[config.mk]
export PLATFORM = asap7
export DESIGN_NAME = spi_slave_regif_flat
export DESIGN_NICKNAME = d
export VERILOG_FILES = /design/src/rtl/spi_slave_regif_if.sv /design/src/rtl/spi_slave_regif.sv /design/src/flat_wrapper.sv
export SDC_FILE = /design/constraint.sdc
export NUM_CORES = 1
export LEC_CHECK = 0
export ABC_AREA = 0
export BUFFER_PORTS_ARGS = -buffer_cell BUFx2_ASAP7_75t_R
export CORE_ASPECT_RATIO = 1.4
export CORE_MARGIN = 2.5
export CORE_UTILIZATION = 55
export CORNER = BC
export CTS_BUF_LIST = BUFx2_ASAP7_75t_R
export DETAILED_ROUTE_END_ITERATION = 8
export PLACE_DENSITY = 0.75
export SLEW_MARGIN = 40
export SYNTH_ARGS = -nofsm -noshare
export SYNTH_HDL_FRONTEND = slang
export SYNTH_SLANG_ARGS = --single-unit
[constraint.sdc]
# times in ps, capacitances in fF
create_clock -name sys_clk -period 270 [get_ports sys_clk]
set_input_delay 54 -clock sys_clk [delete_from_list [all_inputs] [get_ports sys_clk]]
set_output_delay 54 -clock sys_clk [all_outputs]
set_load 1 [all_outputs]
[src/rtl/spi_slave_regif_if.sv]
// SPI pin group plus the register-file side bus for spi_slave_regif.
// The slave modport is the engine's view; the master modport is the pad/register-file view.
interface spi_slave_regif_if #(
  parameter int unsigned ADDR_W = 7,
  parameter int unsigned DATA_W = 8
);
  logic              spi_clk;
  logic              spi_cs_n;
  logic              spi_mosi;
  logic              spi_miso;
  logic              spi_miso_oe;
  logic [ADDR_W-1:0] reg_addr;
  logic [DATA_W-1:0] reg_wr_data;
  logic              reg_wr_en;
  logic              reg_rd_en;
  logic [DATA_W-1:0] reg_rd_data;

  modport slave (
    input  spi_clk, spi_cs_n, spi_mosi, reg_rd_data,
    output spi_miso, spi_miso_oe, reg_addr, reg_wr_data, reg_wr_en, reg_rd_en
  );

  modport master (
    output spi_clk, spi_cs_n, spi_mosi, reg_rd_data,
    input  spi_miso, spi_miso_oe, reg_addr, reg_wr_data, reg_wr_en, reg_rd_en
  );
endinterface

[src/rtl/spi_slave_regif.sv]
// Oversampled SPI slave bridging an MCU SPI port to an internal register file.
// Frame: {rw, addr} command word, then a burst of data words, all MSB first.
module spi_slave_regif #(
  parameter int unsigned ADDR_W   = 7,
  parameter int unsigned DATA_W   = 8,
  parameter int unsigned CPOL     = 0,
  parameter int unsigned CPHA     = 0,
  parameter int unsigned AUTO_INC = 1
) (
  input  logic             sys_clk,
  input  logic             sys_rst,
  spi_slave_regif_if.slave bus,
  output logic             busy,
  output logic             frame_err
);
  localparam int unsigned SW   = (ADDR_W + 1 > DATA_W) ? ADDR_W + 1 : DATA_W;
  localparam int unsigned RxW  = SW - 1;
  localparam int unsigned CntW = $clog2(SW);
  localparam logic [CntW-1:0] CmdLast  = CntW'(ADDR_W);
  localparam logic [CntW-1:0] DataLast = CntW'(DATA_W - 1);

  typedef enum logic [1:0] {StIdle, StCmd, StWrData, StRdData} state_e;

  state_e            state_q, state_d;
  logic [2:0]        sck_q, sck_d;
  logic [2:0]        cs_q, cs_d;
  logic [1:0]        mosi_q, mosi_d;
  logic [CntW-1:0]   bit_cnt_q, bit_cnt_d;
  logic [RxW-1:0]    rx_q, rx_d;
  logic [DATA_W-1:0] tx_q, tx_d;
  logic [ADDR_W-1:0] addr_q, addr_d;
  logic [DATA_W-1:0] wr_data_q, wr_data_d;
  logic              wr_en_q, wr_en_d;
  logic              rd_en_q, rd_en_d;
  logic              load_q, load_d;
  logic              first_q, first_d;
  logic              frame_err_q, frame_err_d;

  logic sck_rise, sck_fall, lead_edge, trail_edge, sample_edge, shift_edge;
  logic cs_fall, cs_rise, mosi_s, miso_oe;
  logic [ADDR_W:0]   cmd_word;
  logic [DATA_W-1:0] data_word;

  // Edges come from taps [2:1]; mosi_q[1] lines up with sck_q[1].
  assign sck_rise    = sck_q[1] & ~sck_q[2];
  assign sck_fall    = ~sck_q[1] & sck_q[2];
  assign lead_edge   = (CPOL != 0) ? sck_fall : sck_rise;
  assign trail_edge  = (CPOL != 0) ? sck_rise : sck_fall;
  assign sample_edge = (CPHA != 0) ? trail_edge : lead_edge;
  assign shift_edge  = (CPHA != 0) ? lead_edge : trail_edge;
  assign cs_fall     = ~cs_q[1] & cs_q[2];
  assign cs_rise     = cs_q[1] & ~cs_q[2];
  assign mosi_s      = mosi_q[1];
  assign cmd_word    = {rx_q[ADDR_W-1:0], mosi_s};
  assign data_word   = {rx_q[DATA_W-2:0], mosi_s};

  always_comb begin
    sck_d       = {sck_q[1:0], bus.spi_clk};
    cs_d        = {cs_q[1:0], bus.spi_cs_n};
    mosi_d      = {mosi_q[0], bus.spi_mosi};
    state_d     = state_q;
    bit_cnt_d   = bit_cnt_q;
    rx_d        = rx_q;
    tx_d        = tx_q;
    addr_d      = addr_q;
    wr_data_d   = wr_data_q;
    wr_en_d     = 1'b0;
    rd_en_d     = 1'b0;
    load_d      = rd_en_q;
    first_d     = first_q;
    frame_err_d = 1'b0;

    // Post-write increment lands the cycle after the strobe.
    if (wr_en_q && (AUTO_INC != 0)) addr_d = addr_q + ADDR_W'(1);
    if (load_q) begin
      tx_d    = bus.reg_rd_data;
      first_d = 1'b1;
    end

    if (state_q == StIdle) begin
      if (cs_fall) begin
        state_d   = StCmd;
        bit_cnt_d = '0;
      end
    end else if (cs_rise) begin
      // CS release beats any coincident SCK edge.
      state_d     = StIdle;
      bit_cnt_d   = '0;
      frame_err_d = (bit_cnt_q != '0);
    end else if (sample_edge) begin
      rx_d      = {rx_q[RxW-2:0], mosi_s};
      bit_cnt_d = bit_cnt_q + CntW'(1);
      case (state_q)
        StCmd: begin
          if (bit_cnt_q == CmdLast) begin
            bit_cnt_d = '0;
            addr_d    = cmd_word[ADDR_W-1:0];
            if (cmd_word[ADDR_W]) begin
              state_d = StRdData;
              rd_en_d = 1'b1;
            end else begin
              state_d = StWrData;
            end
          end
        end
        StWrData: begin
          if (bit_cnt_q == DataLast) begin
            bit_cnt_d = '0;
            wr_data_d = data_word;
            wr_en_d   = 1'b1;
          end
        end
        StRdData: begin
          // Prefetch the next word so it is loaded before the next shift edge.
          if (bit_cnt_q == DataLast) begin
            bit_cnt_d = '0;
            rd_en_d   = 1'b1;
            if (AUTO_INC != 0) addr_d = addr_q + ADDR_W'(1);
          end
        end
        default: ;
      endcase
    end else if (shift_edge && (state_q == StRdData)) begin
      if (first_q) first_d = 1'b0;
      else         tx_d    = {tx_q[DATA_W-2:0], 1'b0};
    end
  end

  always_ff @(posedge sys_clk) begin
    if (sys_rst) begin
      state_q     <= StIdle;
      sck_q       <= '0;
      cs_q        <= '0;
      mosi_q      <= '0;
      bit_cnt_q   <= '0;
      rx_q        <= '0;
      tx_q        <= '0;
      addr_q      <= '0;
      wr_data_q   <= '0;
      wr_en_q     <= 1'b0;
      rd_en_q     <= 1'b0;
      load_q      <= 1'b0;
      first_q     <= 1'b0;
      frame_err_q <= 1'b0;
    end else begin
      state_q     <= state_d;
      sck_q       <= sck_d;
      cs_q        <= cs_d;
      mosi_q      <= mosi_d;
      bit_cnt_q   <= bit_cnt_d;
      rx_q        <= rx_d;
      tx_q        <= tx_d;
      addr_q      <= addr_d;
      wr_data_q   <= wr_data_d;
      wr_en_q     <= wr_en_d;
      rd_en_q     <= rd_en_d;
      load_q      <= load_d;
      first_q     <= first_d;
      frame_err_q <= frame_err_d;
    end
  end

  assign miso_oe         = (state_q == StRdData) && ~cs_q[1];
  assign bus.spi_miso_oe = miso_oe;
  assign bus.spi_miso    = miso_oe & tx_q[DATA_W-1];
  assign bus.reg_addr    = addr_q;
  assign bus.reg_wr_data = wr_data_q;
  assign bus.reg_wr_en   = wr_en_q;
  assign bus.reg_rd_en   = rd_en_q;
  assign busy            = (state_q != StIdle);
  assign frame_err       = frame_err_q;
endmodule

[src/flat_wrapper.sv]
// flat-port wrapper written by rule: the top's interface ports become plain ports
module spi_slave_regif_flat 
#(
  parameter int unsigned ADDR_W   = 7,
  parameter int unsigned DATA_W   = 8,
  parameter int unsigned CPOL     = 0,
  parameter int unsigned CPHA     = 0,
  parameter int unsigned AUTO_INC = 1
)
  (sys_clk, sys_rst, busy, frame_err, bus_spi_clk, bus_spi_cs_n, bus_spi_mosi, bus_reg_rd_data, bus_spi_miso, bus_spi_miso_oe, bus_reg_addr, bus_reg_wr_data, bus_reg_wr_en, bus_reg_rd_en);
  spi_slave_regif_if #(.ADDR_W(ADDR_W), .DATA_W(DATA_W)) bus_i ();
  input  logic sys_clk;
  input  logic sys_rst;
  output logic busy;
  output logic frame_err;
  input wire logic [$bits(bus_i.spi_clk)-1:0] bus_spi_clk;
  input wire logic [$bits(bus_i.spi_cs_n)-1:0] bus_spi_cs_n;
  input wire logic [$bits(bus_i.spi_mosi)-1:0] bus_spi_mosi;
  input wire logic [$bits(bus_i.reg_rd_data)-1:0] bus_reg_rd_data;
  output wire logic [$bits(bus_i.spi_miso)-1:0] bus_spi_miso;
  output wire logic [$bits(bus_i.spi_miso_oe)-1:0] bus_spi_miso_oe;
  output wire logic [$bits(bus_i.reg_addr)-1:0] bus_reg_addr;
  output wire logic [$bits(bus_i.reg_wr_data)-1:0] bus_reg_wr_data;
  output wire logic [$bits(bus_i.reg_wr_en)-1:0] bus_reg_wr_en;
  output wire logic [$bits(bus_i.reg_rd_en)-1:0] bus_reg_rd_en;
  assign bus_i.spi_clk = bus_spi_clk;
  assign bus_i.spi_cs_n = bus_spi_cs_n;
  assign bus_i.spi_mosi = bus_spi_mosi;
  assign bus_i.reg_rd_data = bus_reg_rd_data;
  assign bus_spi_miso = bus_i.spi_miso;
  assign bus_spi_miso_oe = bus_i.spi_miso_oe;
  assign bus_reg_addr = bus_i.reg_addr;
  assign bus_reg_wr_data = bus_i.reg_wr_data;
  assign bus_reg_wr_en = bus_i.reg_wr_en;
  assign bus_reg_rd_en = bus_i.reg_rd_en;
  spi_slave_regif #(.ADDR_W(ADDR_W), .DATA_W(DATA_W), .CPOL(CPOL), .CPHA(CPHA), .AUTO_INC(AUTO_INC)) u_core (.sys_clk(sys_clk), .sys_rst(sys_rst), .bus(bus_i), .busy(busy), .frame_err(frame_err));
endmodule
[asap7_excerpts/config.mk]
# Excerpt of asap7/config.mk
# The design's config.mk overrides what is set with ?=.
export DONT_USE_CELLS          = *x1p*_ASAP7* *xp*_ASAP7*
export DONT_USE_CELLS          += SDF* ICG*
export IO_PLACER_H             ?= M4
export IO_PLACER_V             ?= M5
export PLACE_DENSITY ?= 0.60
export MIN_ROUTING_LAYER       ?= M2
export MIN_CLK_ROUTING_LAYER   ?= M4
export MAX_ROUTING_LAYER       ?= M7
[asap7_excerpts/tech.lef]
# Excerpt of asap7/lef/asap7_tech_1x_201209.lef
LAYER M1
  TYPE ROUTING ;
  DIRECTION VERTICAL ;
  PITCH 0.036 ;
  WIDTH 0.018 ;
END M1
LAYER M2
  TYPE ROUTING ;
  DIRECTION HORIZONTAL ;
  WIDTH 0.018 ;
  PITCH 0.045 0.036 ;
END M2
LAYER M3
  TYPE ROUTING ;
  DIRECTION VERTICAL ;
  PITCH 0.036 ;
  WIDTH 0.018 ;
END M3
LAYER M4
  TYPE ROUTING ;
  DIRECTION HORIZONTAL ;
  PITCH 0.048 ;
  WIDTH 0.024 ;
END M4
LAYER M5
  TYPE ROUTING ;
  DIRECTION VERTICAL ;
  PITCH 0.048 ;
  WIDTH 0.024 ;
END M5
LAYER M6
  TYPE ROUTING ;
  DIRECTION HORIZONTAL ;
  PITCH 0.064 ;
  WIDTH 0.032 ;
END M6
LAYER M7
  TYPE ROUTING ;
  DIRECTION VERTICAL ;
  PITCH 0.064 ;
  WIDTH 0.032 ;
  TYPE ROUTING ;
  DIRECTION VERTICAL ;
END M7
# Excerpt of asap7/lef/asap7sc7p5t_28_R_1x_220121a.lef
SITE asap7sc7p5t
  CLASS CORE ;
  SIZE 0.054 BY 0.270 ;
END asap7sc7p5t
[asap7_excerpts/setRC.tcl]
# Excerpt of asap7/setRC.tcl
# kohm/um and fF/um, for estimates until the routed wires are extracted.
set_layer_rc -layer M2 -resistance 4.62311E-02 -capacitance 1.84542E-01
set_layer_rc -layer M3 -resistance 3.63251E-02 -capacitance 1.53955E-01
set_layer_rc -layer M4 -resistance 2.03083E-02 -capacitance 1.89434E-01
set_layer_rc -layer M5 -resistance 1.93005E-02 -capacitance 1.71593E-01
set_layer_rc -layer M6 -resistance 1.18619E-02 -capacitance 1.76146E-01
set_layer_rc -layer M7 -resistance 1.25311E-02 -capacitance 1.47030E-01
set_wire_rc -signal -resistance 3.23151E-02 -capacitance 1.73323E-01
set_wire_rc -clock -resistance 5.13971E-02 -capacitance 1.44549E-01
[asap7_excerpts/cells.lib]
/* An excerpt, not the whole library; the values are those that the flow read. Cells: for some kinds
   of gate, the type with the most instances after synthesis. It also covers part of the worst setup
   path after layout. Some of that path's arcs have their delay table, in full. The other tables are
   samples, cut to their first index points. Units and nominal conditions, the same in each file,
   are given once. Everything else is left out. */
/* asap7/lib/NLDM/asap7sc7p5t_AO_RVT_FF_nldm_211120.lib.gz */
library (asap7sc7p5t_AO_RVT_FF_nldm_211120) {
  delay_model : table_lookup;
  capacitive_load_unit (1,ff);
  leakage_power_unit : "1pW";
  time_unit : "1ps";
  voltage_unit : "1V";
  nom_temperature : 0;
  nom_voltage : 0.77;
  operating_conditions (PVT_0P77V_0C) {
    process : 1;
    temperature : 0;
    voltage : 0.77;
  }
  cell (AO21x1_ASAP7_75t_R) {
    area : 0.08748;
    leakage_power () {
      value : 82.0151;
    }
    pin (Y) {
      direction : output;
      function : "(A1 * A2) + (B)";
    }
    pin (A1) {
      direction : input;
      capacitance : 0.620008;
      rise_capacitance : 0.620008;
      fall_capacitance : 0.611597;
    }
    pin (A2) {
      direction : input;
      capacitance : 0.634173;
      rise_capacitance : 0.634173;
      fall_capacitance : 0.634001;
    }
    pin (B) {
      direction : input;
      capacitance : 0.634463;
      rise_capacitance : 0.626818;
      fall_capacitance : 0.634463;
    }
  }
}
/* asap7/lib/NLDM/asap7sc7p5t_INVBUF_RVT_FF_nldm_220122.lib.gz */
library (asap7sc7p5t_INVBUF_RVT_FF_nldm_211120) {
  cell (INVx1_ASAP7_75t_R) {
    area : 0.04374;
    leakage_power () {
      value : 32.6162;
    }
    pin (Y) {
      direction : output;
      function : "!A";
    }
    pin (A) {
      direction : input;
      capacitance : 0.683716;
      rise_capacitance : 0.683678;
      fall_capacitance : 0.683716;
    }
  }
}
/* asap7/lib/NLDM/asap7sc7p5t_OA_RVT_FF_nldm_211120.lib.gz */
library (asap7sc7p5t_OA_RVT_FF_nldm_211120) {
  power_lut_template (power_template_7x7_x1) {
    variable_1 : input_transition_time;
    variable_2 : total_output_net_capacitance;
  }
  cell (OA211x2_ASAP7_75t_R) {
    area : 0.11664;
    leakage_power () {
      value : 109.87;
    }
    pin (Y) {
      direction : output;
      function : "(A1 * B * C) + (A2 * B * C)";
      internal_power () {
        related_pin : "C";
        when : "(!A1 * A2 * B)";
        rise_power (power_template_7x7_x1) {
          index_1 ("5, 10, 20");
          index_2 ("1.44, 2.88, 5.76");
          values ( \
            "0.241871, 0.248194, 0.257926", \
            "0.239628, 0.245737, 0.255553", \
            "0.236844, 0.242005, 0.245015" \
          );
        }
      }
    }
    pin (A1) {
      direction : input;
      capacitance : 0.541166;
      rise_capacitance : 0.536639;
      fall_capacitance : 0.541166;
    }
    pin (A2) {
      direction : input;
      capacitance : 0.570419;
      rise_capacitance : 0.570067;
      fall_capacitance : 0.570419;
    }
    pin (B) {
      direction : input;
      capacitance : 0.437017;
      rise_capacitance : 0.437017;
      fall_capacitance : 0.430291;
    }
    pin (C) {
      direction : input;
      capacitance : 0.447261;
      rise_capacitance : 0.447261;
      fall_capacitance : 0.439142;
    }
  }
}
/* asap7/lib/NLDM/asap7sc7p5t_SIMPLE_RVT_FF_nldm_211120.lib.gz */
library (asap7sc7p5t_SIMPLE_RVT_FF_nldm_250407) {
  lu_table_template (delay_template_7x7) {
    variable_1 : input_net_transition;
    variable_2 : total_output_net_capacitance;
  }
  cell (AND2x2_ASAP7_75t_R) {
    area : 0.08748;
    pin (Y) {
      direction : output;
      function : "(A * B)";
      timing () {
        related_pin : "B";
        timing_sense : positive_unate;
        timing_type : combinational;
        cell_fall (delay_template_7x7) {
          index_1 ("5, 10, 20, 40, 80, 160, 320");
          index_2 ("1.44, 2.88, 5.76, 11.52, 23.04, 46.08, 92.16");
          values ( \
            "13.9294, 16.1726, 19.993, 26.9498, 40.448, 67.2566, 120.767", \
            "15.5715, 17.8149, 21.6388, 28.6146, 42.1023, 68.8939, 122.448", \
            "18.7696, 20.9977, 24.8384, 31.8057, 45.2973, 72.1149, 125.675", \
            "23.5796, 25.9486, 29.8863, 36.932, 50.426, 77.243, 130.764", \
            "30.38, 32.9329, 37.0757, 44.2087, 57.7727, 84.57, 138.107", \
            "40.1348, 43.0062, 47.404, 54.7516, 68.3536, 95.1079, 148.678", \
            "54.5025, 57.6843, 62.6229, 70.5026, 84.3015, 110.899, 164.382" \
          );
        }
      }
    }
    pin (A) {
      direction : input;
      capacitance : 0.565527;
      rise_capacitance : 0.565527;
      fall_capacitance : 0.554236;
    }
    pin (B) {
      direction : input;
      capacitance : 0.577011;
      rise_capacitance : 0.576139;
      fall_capacitance : 0.577011;
    }
  }
  cell (NAND2x1_ASAP7_75t_R) {
    area : 0.08748;
    cell_leakage_power : 73.0228;
    leakage_power () {
      value : 73.0228;
    }
    pin (Y) {
      direction : output;
      function : "(!A) + (!B)";
    }
    pin (A) {
      direction : input;
      capacitance : 1.07898;
      rise_capacitance : 1.07898;
      fall_capacitance : 1.04531;
    }
    pin (B) {
      direction : input;
      capacitance : 1.08055;
      rise_capacitance : 1.07894;
      fall_capacitance : 1.08055;
    }
  }
  cell (NOR2x1_ASAP7_75t_R) {
    area : 0.08748;
    pin (Y) {
      direction : output;
      function : "(!A * !B)";
      timing () {
        related_pin : "B";
        timing_sense : negative_unate;
        timing_type : combinational;
        cell_fall (delay_template_7x7) {
          index_1 ("5, 10, 20, 40, 80, 160, 320");
          index_2 ("0.72, 1.44, 2.88, 5.76, 11.52, 23.04, 46.08");
          values ( \
            "5.76459, 7.58798, 11.061, 17.8188, 31.1867, 57.8425, 111.108", \
            "7.09374, 9.07232, 12.5792, 19.3799, 32.7821, 59.4597, 112.744", \
            "8.81029, 11.4265, 15.6103, 22.5113, 35.9617, 62.696, 115.993", \
            "11.1162, 14.5169, 20.0074, 28.5541, 42.3803, 69.1332, 122.453", \
            "14.1667, 18.6409, 25.8586, 37.1815, 54.4579, 82.1005, 135.469", \
            "18.2503, 24.149, 33.5791, 48.4299, 71.3225, 106.142, 161.47", \
            "23.5388, 31.4111, 43.8414, 63.4648, 93.5587, 139.744, 209.659" \
          );
        }
      }
    }
    pin (A) {
      direction : input;
      capacitance : 1.08944;
      rise_capacitance : 1.05275;
      fall_capacitance : 1.08944;
    }
    pin (B) {
      direction : input;
      capacitance : 1.10419;
      rise_capacitance : 1.10419;
      fall_capacitance : 1.10223;
    }
  }
}
/* asap7/lib/NLDM/asap7sc7p5t_SEQ_RVT_FF_nldm_220123.lib */
library (asap7sc7p5t_SEQ_RVT_FF_nldm_220123) {
  lu_table_template (delay_template_7x7) {
    variable_1 : input_net_transition;
    variable_2 : total_output_net_capacitance;
  }
  power_lut_template (passive_power_template_7x1) {
    variable_1 : input_transition_time;
  }
  cell (DFFHQNx1_ASAP7_75t_R) {
    area : 0.2916;
    leakage_power () {
      value : 150.698;
    }
    pin (QN) {
      direction : output;
      function : "IQN";
      timing () {
        related_pin : "CLK";
        timing_sense : non_unate;
        timing_type : rising_edge;
        cell_rise (delay_template_7x7) {
          index_1 ("5, 10, 20, 40, 80, 160, 320");
          index_2 ("0.72, 1.44, 2.88, 5.76, 11.52, 23.04, 46.08");
          values ( \
            "33.7549, 37.0862, 42.5329, 51.6495, 67.6078, 98.0141, 158.312", \
            "35.3278, 38.6193, 44.0722, 53.2093, 69.1807, 99.5755, 159.863", \
            "37.8917, 41.225, 46.6707, 55.7888, 71.7458, 102.15, 162.447", \
            "41.5975, 44.9369, 50.3807, 59.4977, 75.4545, 105.863, 166.15", \
            "46.4214, 49.7606, 55.2055, 64.3239, 80.2705, 110.691, 170.977", \
            "52.6827, 56.0193, 61.4665, 70.5944, 86.5556, 116.977, 177.287", \
            "60.1412, 63.481, 68.9239, 78.0464, 94.0076, 124.42, 184.711" \
          );
        }
      }
    }
    pin (CLK) {
      direction : input;
      capacitance : 0.52201;
      rise_capacitance : 0.517449;
      fall_capacitance : 0.52201;
      internal_power () {
        when : "(!D * !QN)";
        fall_power (passive_power_template_7x1) {
          index_1 ("5, 10");
          values ( \
            "0.729938, 0.724046" \
          );
        }
      }
    }
    pin (D) {
      direction : input;
      capacitance : 0.62135;
      rise_capacitance : 0.62135;
      fall_capacitance : 0.619256;
    }
    ff (IQN,IQNN) {
      clocked_on : "CLK";
      next_state : "!D";
    }
  }
}
# After elaboration in Yosys (flattened, before gate mapping)
# Cells that the tools add are included.
[word_totals]
ff_bits = 48
word_cells = 86
input_bits = 13
out_inout_bits = 21
[classes]
reduce_logical = 16
add_sub_neg = 2
bitwise_logic = 13
muxes = 36
n_eq_ne = 5
[op_table]
columns = ["cell", "n"]
rows = [
  ["two-way mux 8 bit", 6],
  ["two-way mux 7 bit", 6],
  ["two-way mux 3 bit", 6],
  ["one-hot mux 7 bit (2 select lines)", 1],
  ["two-way mux 2 bit", 6],
  ["nonzero test 3 bit", 4],
  ["two-way mux 1 bit", 10],
  ["NOT 1 bit", 8],
  ["adder 7 x 1 -> 7 bit (second input constant)", 1],
  ["OR reduction 3 bit", 2],
  ["bitwise AND 1 bit", 5],
  ["AND reduction 5 bit", 1],
  ["OR reduction 5 bit", 1],
  ["== test 2 bit (second input constant)", 2],
  ["AND reduction 4 bit", 1],
  ["OR reduction 4 bit", 1],
  ["adder 3 x 1 -> 3 bit (second input constant)", 1],
  ["== test 3 bit (second input constant)", 1],
  ["AND reduction 3 bit", 1],
  ["== test 2 x 1 -> 1 bit (second input constant)", 1],
  ["logical AND 1 bit", 2],
  ["logical NOT 2 bit", 1],
  ["inequality test 2 x 1 -> 1 bit (second input constant)", 1],
  ["one-hot mux 1 bit (2 select lines)", 1],
  ["other kinds (2)", 2],
]

# Logic depth before layout (Yosys ltp)
[logic_depth]
word_depth = 7
depth_mapped = 8
mapped_depth_nobuf = 6

# Worst setup path after synthesis
# No wires, ideal clock.
[synth_timing]
path_type = "register to register"
from = "register u_core.bit_cnt_q[1]"
to = "register u_core.wr_data_q[0] (netlist: u_core.bus.reg_wr_data[0])"
setup_slack_ps = 71.0
synth_period_minus_slack_ps = 199.0
arrival_time_ps = 183.8
path_stages_with_launch = 7
path_buffers = 2
required_ps = 254.8
setup_time_ps = 15.2
path_cell_list = "DFFHQNx1 > OR3x1 > BUFx3 > OR4x1 > BUFx3 > NAND2x1 > OA211x2"
[synth_via]
elab_chain_cells = 2
[synth_rtl]
columns = ["element", "line_no", "rtl"]
rows = [
  ["from (decl)", "spi_slave_regif.sv:28", "logic [CntW-1:0] bit_cnt_q, bit_cnt_d;"],
  ["from (signal assigned)", "spi_slave_regif.sv:150", "bit_cnt_q <= bit_cnt_d;"],
  ["== test 3 bit", "spi_slave_regif.sv:107", "if (bit_cnt_q == DataLast) begin"],
  ["AND reduction 5 bit (no source line)", "-", ""],
  ["to (signal assigned)", "spi_slave_regif.sv:154", "wr_data_q <= wr_data_d;"],
  ["to (decl)", "spi_slave_regif.sv:32", "logic [DATA_W-1:0] wr_data_q, wr_data_d;"],
]
# No other way between the ends.
# A chain may end at the register's enable or synchronous reset.

# Worst setup path in the final report
[layout_timing]
from = "register u_core.state_q[1]"
to = "output port bus_spi_miso_oe"
[layout_via]
elab_chain_cells = 2
[layout_rtl]
columns = ["element", "line_no", "rtl"]
rows = [
  ["from (decl)", "spi_slave_regif.sv:24", "state_e state_q, state_d;"],
  ["from (signal assigned)", "spi_slave_regif.sv:131", "state_q <= StIdle;"],
  ["from (signal assigned)", "spi_slave_regif.sv:146", "state_q <= state_d;"],
  ["== test 2 bit", "spi_slave_regif.sv:163", "assign miso_oe = (state_q == StRdData) && ~cs_q[1];"],
  ["logical AND 1 bit", "spi_slave_regif.sv:163", ""],
  ["to (decl)", "flat_wrapper.sv:21", "output wire logic [$bits(bus_i.spi_miso_oe)-1:0] bus_spi_miso_oe;"],
]
# No other way between the ends.

# Use of the excerpt's cells after synthesis
[synth_cell_usage]
columns = ["lib_cell", "n", "total_area_um2"]
rows = [
  ["DFFHQNx1", 48, 13.997],
  ["INVx1", 39, 1.706],
  ["NAND2x1", 30, 2.624],
  ["OA211x2", 27, 3.149],
  ["AO21x1", 19, 1.662],
  ["AND2x2", 13, 1.137],
  ["NOR2x1", 13, 1.137],
  ["other types (22)", 103, 11.314],
  ["all cells", 292, 36.727],
]

# Cell delays on the worst setup path of the routed design
# Extracted parasitics: loads include the wires, and delays are computed at the effective capacitance, not at the whole load.
[layout_launch]
path_type = "register to output"
launch_clk_at_ps = 41.0
[layout_arcs]
columns = ["lib_cell", "pins", "edges", "wire_delay_in_ps", "input_slew_ps", "fanout", "output_load_fF", "arc_delay_ps", "out_arrival_ps"]
rows = [
  ["DFFHQNx1", "CLK to QN", "rise to rise", 0.0, 31.9, 12, 9.37, 67.5, 108.5],
  ["NOR2x1", "B to Y", "rise to fall", 1.0, 65.2, 6, 4.56, 29.5, 139.0],
  ["AND2x2", "B to Y", "fall to fall", 0.3, 38.7, 1, 0.66, 22.0, 161.3],
  ["BUFx2", "A to Y", "fall to fall", 0.1, 6.9, 1, 1.61, 14.2, 175.5],
]
[layout_path_end]
arrival_time_ps = 175.8
required_ps = 216.0
setup_slack_ps = 40.2

==> flow_summary.ini <==
[sta]
max_freq_mhz = 4352
tightest_slew_ps = 119.8
period_minus_slack_ps = 229.8
grt_setup_unrepaired = no
fin_skew_ps = 4.206
fin_ws_ps = 40.20
relSlewSlack = 0.6256
maxSlewViolCount = 0
setup_viol = 0
hold_viol_final = 0
fin_tns_setup_ps = 0
post-route-period-util = 0.8511
whs_ps = 19.79

[critical_path]
crit_path_start = u_core.state_q[1]
r2r-end = u_core.bus.reg_wr_data[0]
cp-start-kind = flop
worstPathRequired_ps = 216
reg2reg_from = u_core.bit_cnt_q[0]
worstSetupPathType = reg -> out
worst-endpoint-arrival_ps = 176
end_kind = output port
endpoint = bus_spi_miso_oe
crit_fanout = 12
worstRegToRegCells = 4
r2r_slack_ps = 44

[final_layout]
drive_above_1_share = 0.3418
finalNetCount = 329
multi_input_area_sq_um = 19.27
fillers = 372
regArea_sq_um = 14.00
final_cell_mix = DFFHQNx1, INVx1, BUFx2, NAND2x1, OA211x2
area_delta_synth_final_pct = 9.806
diodes = 0
final_common_cell = DFFHQNx1

[yosys]
synthesis.area_sq_um = 36.73
synth_top_area_frac = 0.3811
ys_warn_count = 1
synth-seq-cells = 48
syn_nets = 305
synth_top_cell_by_area = DFFHQNx1
synthCells = 292
synth_cell_type_count = 29
synth_seq_area_share = 0.3811
avgSynthCellArea_sq_um = 0.1258
synthTopCellsByArea = DFFHQNx1, OA211x2, NAND2x1

[min_path]
min_path_type = in -> reg
hp-start = bus_spi_mosi

[clocking]
post-cts-setup-buffer-count = 0
numCtsBuffers = 5
cts_root_buffer = BUFx2
htree_levels = 2
cts_hold_buf = 0
clock_path_buffers = 2
cts.clk_slew.worst_paths_ps = 32
cts_resized = 0
cts_tree = built
clock_latency_ps = 42
cts.sinks = 48

[global_routing]
grtUsageTotal = 0.04808
grt_max_degree = 22
grt_pass1_vias = 2339
gr-total-overflow = 0
grt_pass1_wl_um = 1098

[placement]
place_congestion = 0.5179
place_ws_ps = 48.09
place_hpwl_um = 521.7
port_buffers = 33

[detailed_routing]
wl_m3_um = 349
firstDrtPassIters = 5
drt-wirelength-per-cell_um = 1.785
drt_iter0_drc = 76
wl_um = 689
via_per_inst = 6.420
wl_m4_um = 54
drcViolationCount = 0
vias = 2478
ant_nets = 0
wl_m2_um = 257

[floorplan]
io_pins = 34
std_cell_rows = 35
dieArea_sq_um = 174.6
core_sq_um = 64.81
fp.dieH_um = 14.67
chipWidth_um = 11.91
initial_core_util = 0.5667

[power_and_ir_drop]
p_leak_nw = 26.27
powerDensity_nw_per_um2 = 10190
vdd_drop_max_mv = 2.605

[outcome]
status = complete, no violations

[run]
drv_cap = 0
[metal layers]
metal,vias up,track usage,part of all wire
M1,1039,-,-
M4,21,0.01731,0.078
M6,0,0,0
M5,0,0.01517,0.039
M3,100,0.1015,0.51
M7,-,0,0
M2,1318,0.09827,0.37
[synthesized netlist by cell type]
library cell / count
NOR2x1: 13
AOI21x1: 4
AND4x1: 3
BUFx4f: 2
XOR2x2: 1
DFFHQNx1: 48
AO32x1: 8
BUFx6f: 1
AO211x2: 1
OA21x2: 8
BUFx2: 10
AND2x2: 13
AO21x1: 19
NAND2x1: 30
NOR3x2: 1
AO221x1: 1
BUFx3: 6
XNOR2x2: 10
AND2x4: 1
OA211x2: 27
AND3x1: 9
INVx1: 39
OR5x1: 3
NAND3x1: 1
OR4x1: 7
INVx6: 1
OR3x1: 14
OAI21x1: 9
OR2x2: 2
[layout make-up]
cell class              count  area share
inverters                  40     0.04519
repair buffers             36     0.06616
clock inverters             2    0.003977
multi-input cells         185      0.4779
well taps                  70     0.05061
clock buffers               5    0.009038
flip-flops and latches     48      0.3471
[worst min path at each step]
stage,endpoint,slack [ps],depth (start not counted)
2_1_floorplan,u_core.cs_q[1],33,1
3_3_place_gp,u_core.mosi_q[1],33,1
3_5_place_dp,u_core.sck_q[1],33,1
4_1_cts,u_core.mosi_q[0],19,2
5_1_grt,u_core.mosi_q[0],18,2
6_report,u_core.mosi_q[0],20,2
[flip-flops by register name, summed over array words and instances, names as in the netlist, 2 cells and up]
name,flops
u_core.bit_cnt_q,3
u_core.sck_q,3
u_core.state_q,2
u_core.rx_q,7
u_core.cs_q,3
u_core.tx_q,8
u_core.bus.reg_wr_data,8
u_core.bus.reg_addr,7
u_core.mosi_q,2
[through the flow]
| step | instance area, sq um | std cells | total power [mW] | utilization |
|---|---|---|---|---|
| global route | 40.33 | 386 | 0.4216 | 0.6223 |
| global placement | 39.80 | 379 | 0.3041 | 0.6142 |
| floorplan | 36.73 | 292 | 0.2988 | - |
| CTS | 40.33 | 386 | 0.4131 | 0.6223 |
| finish | 40.33 | 386 | 0.4108 | 0.6223 |
| detailed placement | 39.80 | 379 | 0.3042 | 0.6142 |
[power by group]
group | leakage, nW | internal [mW] | switching, mW
logic | 18.0 | 0.00939 | 0.0131
clock network | 0.332 | 0.0300 | 0.0871
registers | 7.90 | 0.269 | 0.00267
total | 26.3 | 0.308 | 0.103
[kinds of logic after synthesis]
logic type / after synthesis / synth area share
flops: 48 / 0.3811
buf+inv: 59 / 0.09408
simple gates: 97 / 0.2465
compound gates: 77 / 0.2303
xor+xnor: 11 / 0.04803
[critical path: stages, from the launching register on]
cell      delay [ps]
DFFHQNx1          68
NOR2x1            29
AND2x2            22
BUFx2             14
No activity file was read; power rests on OpenSTA's default activity.
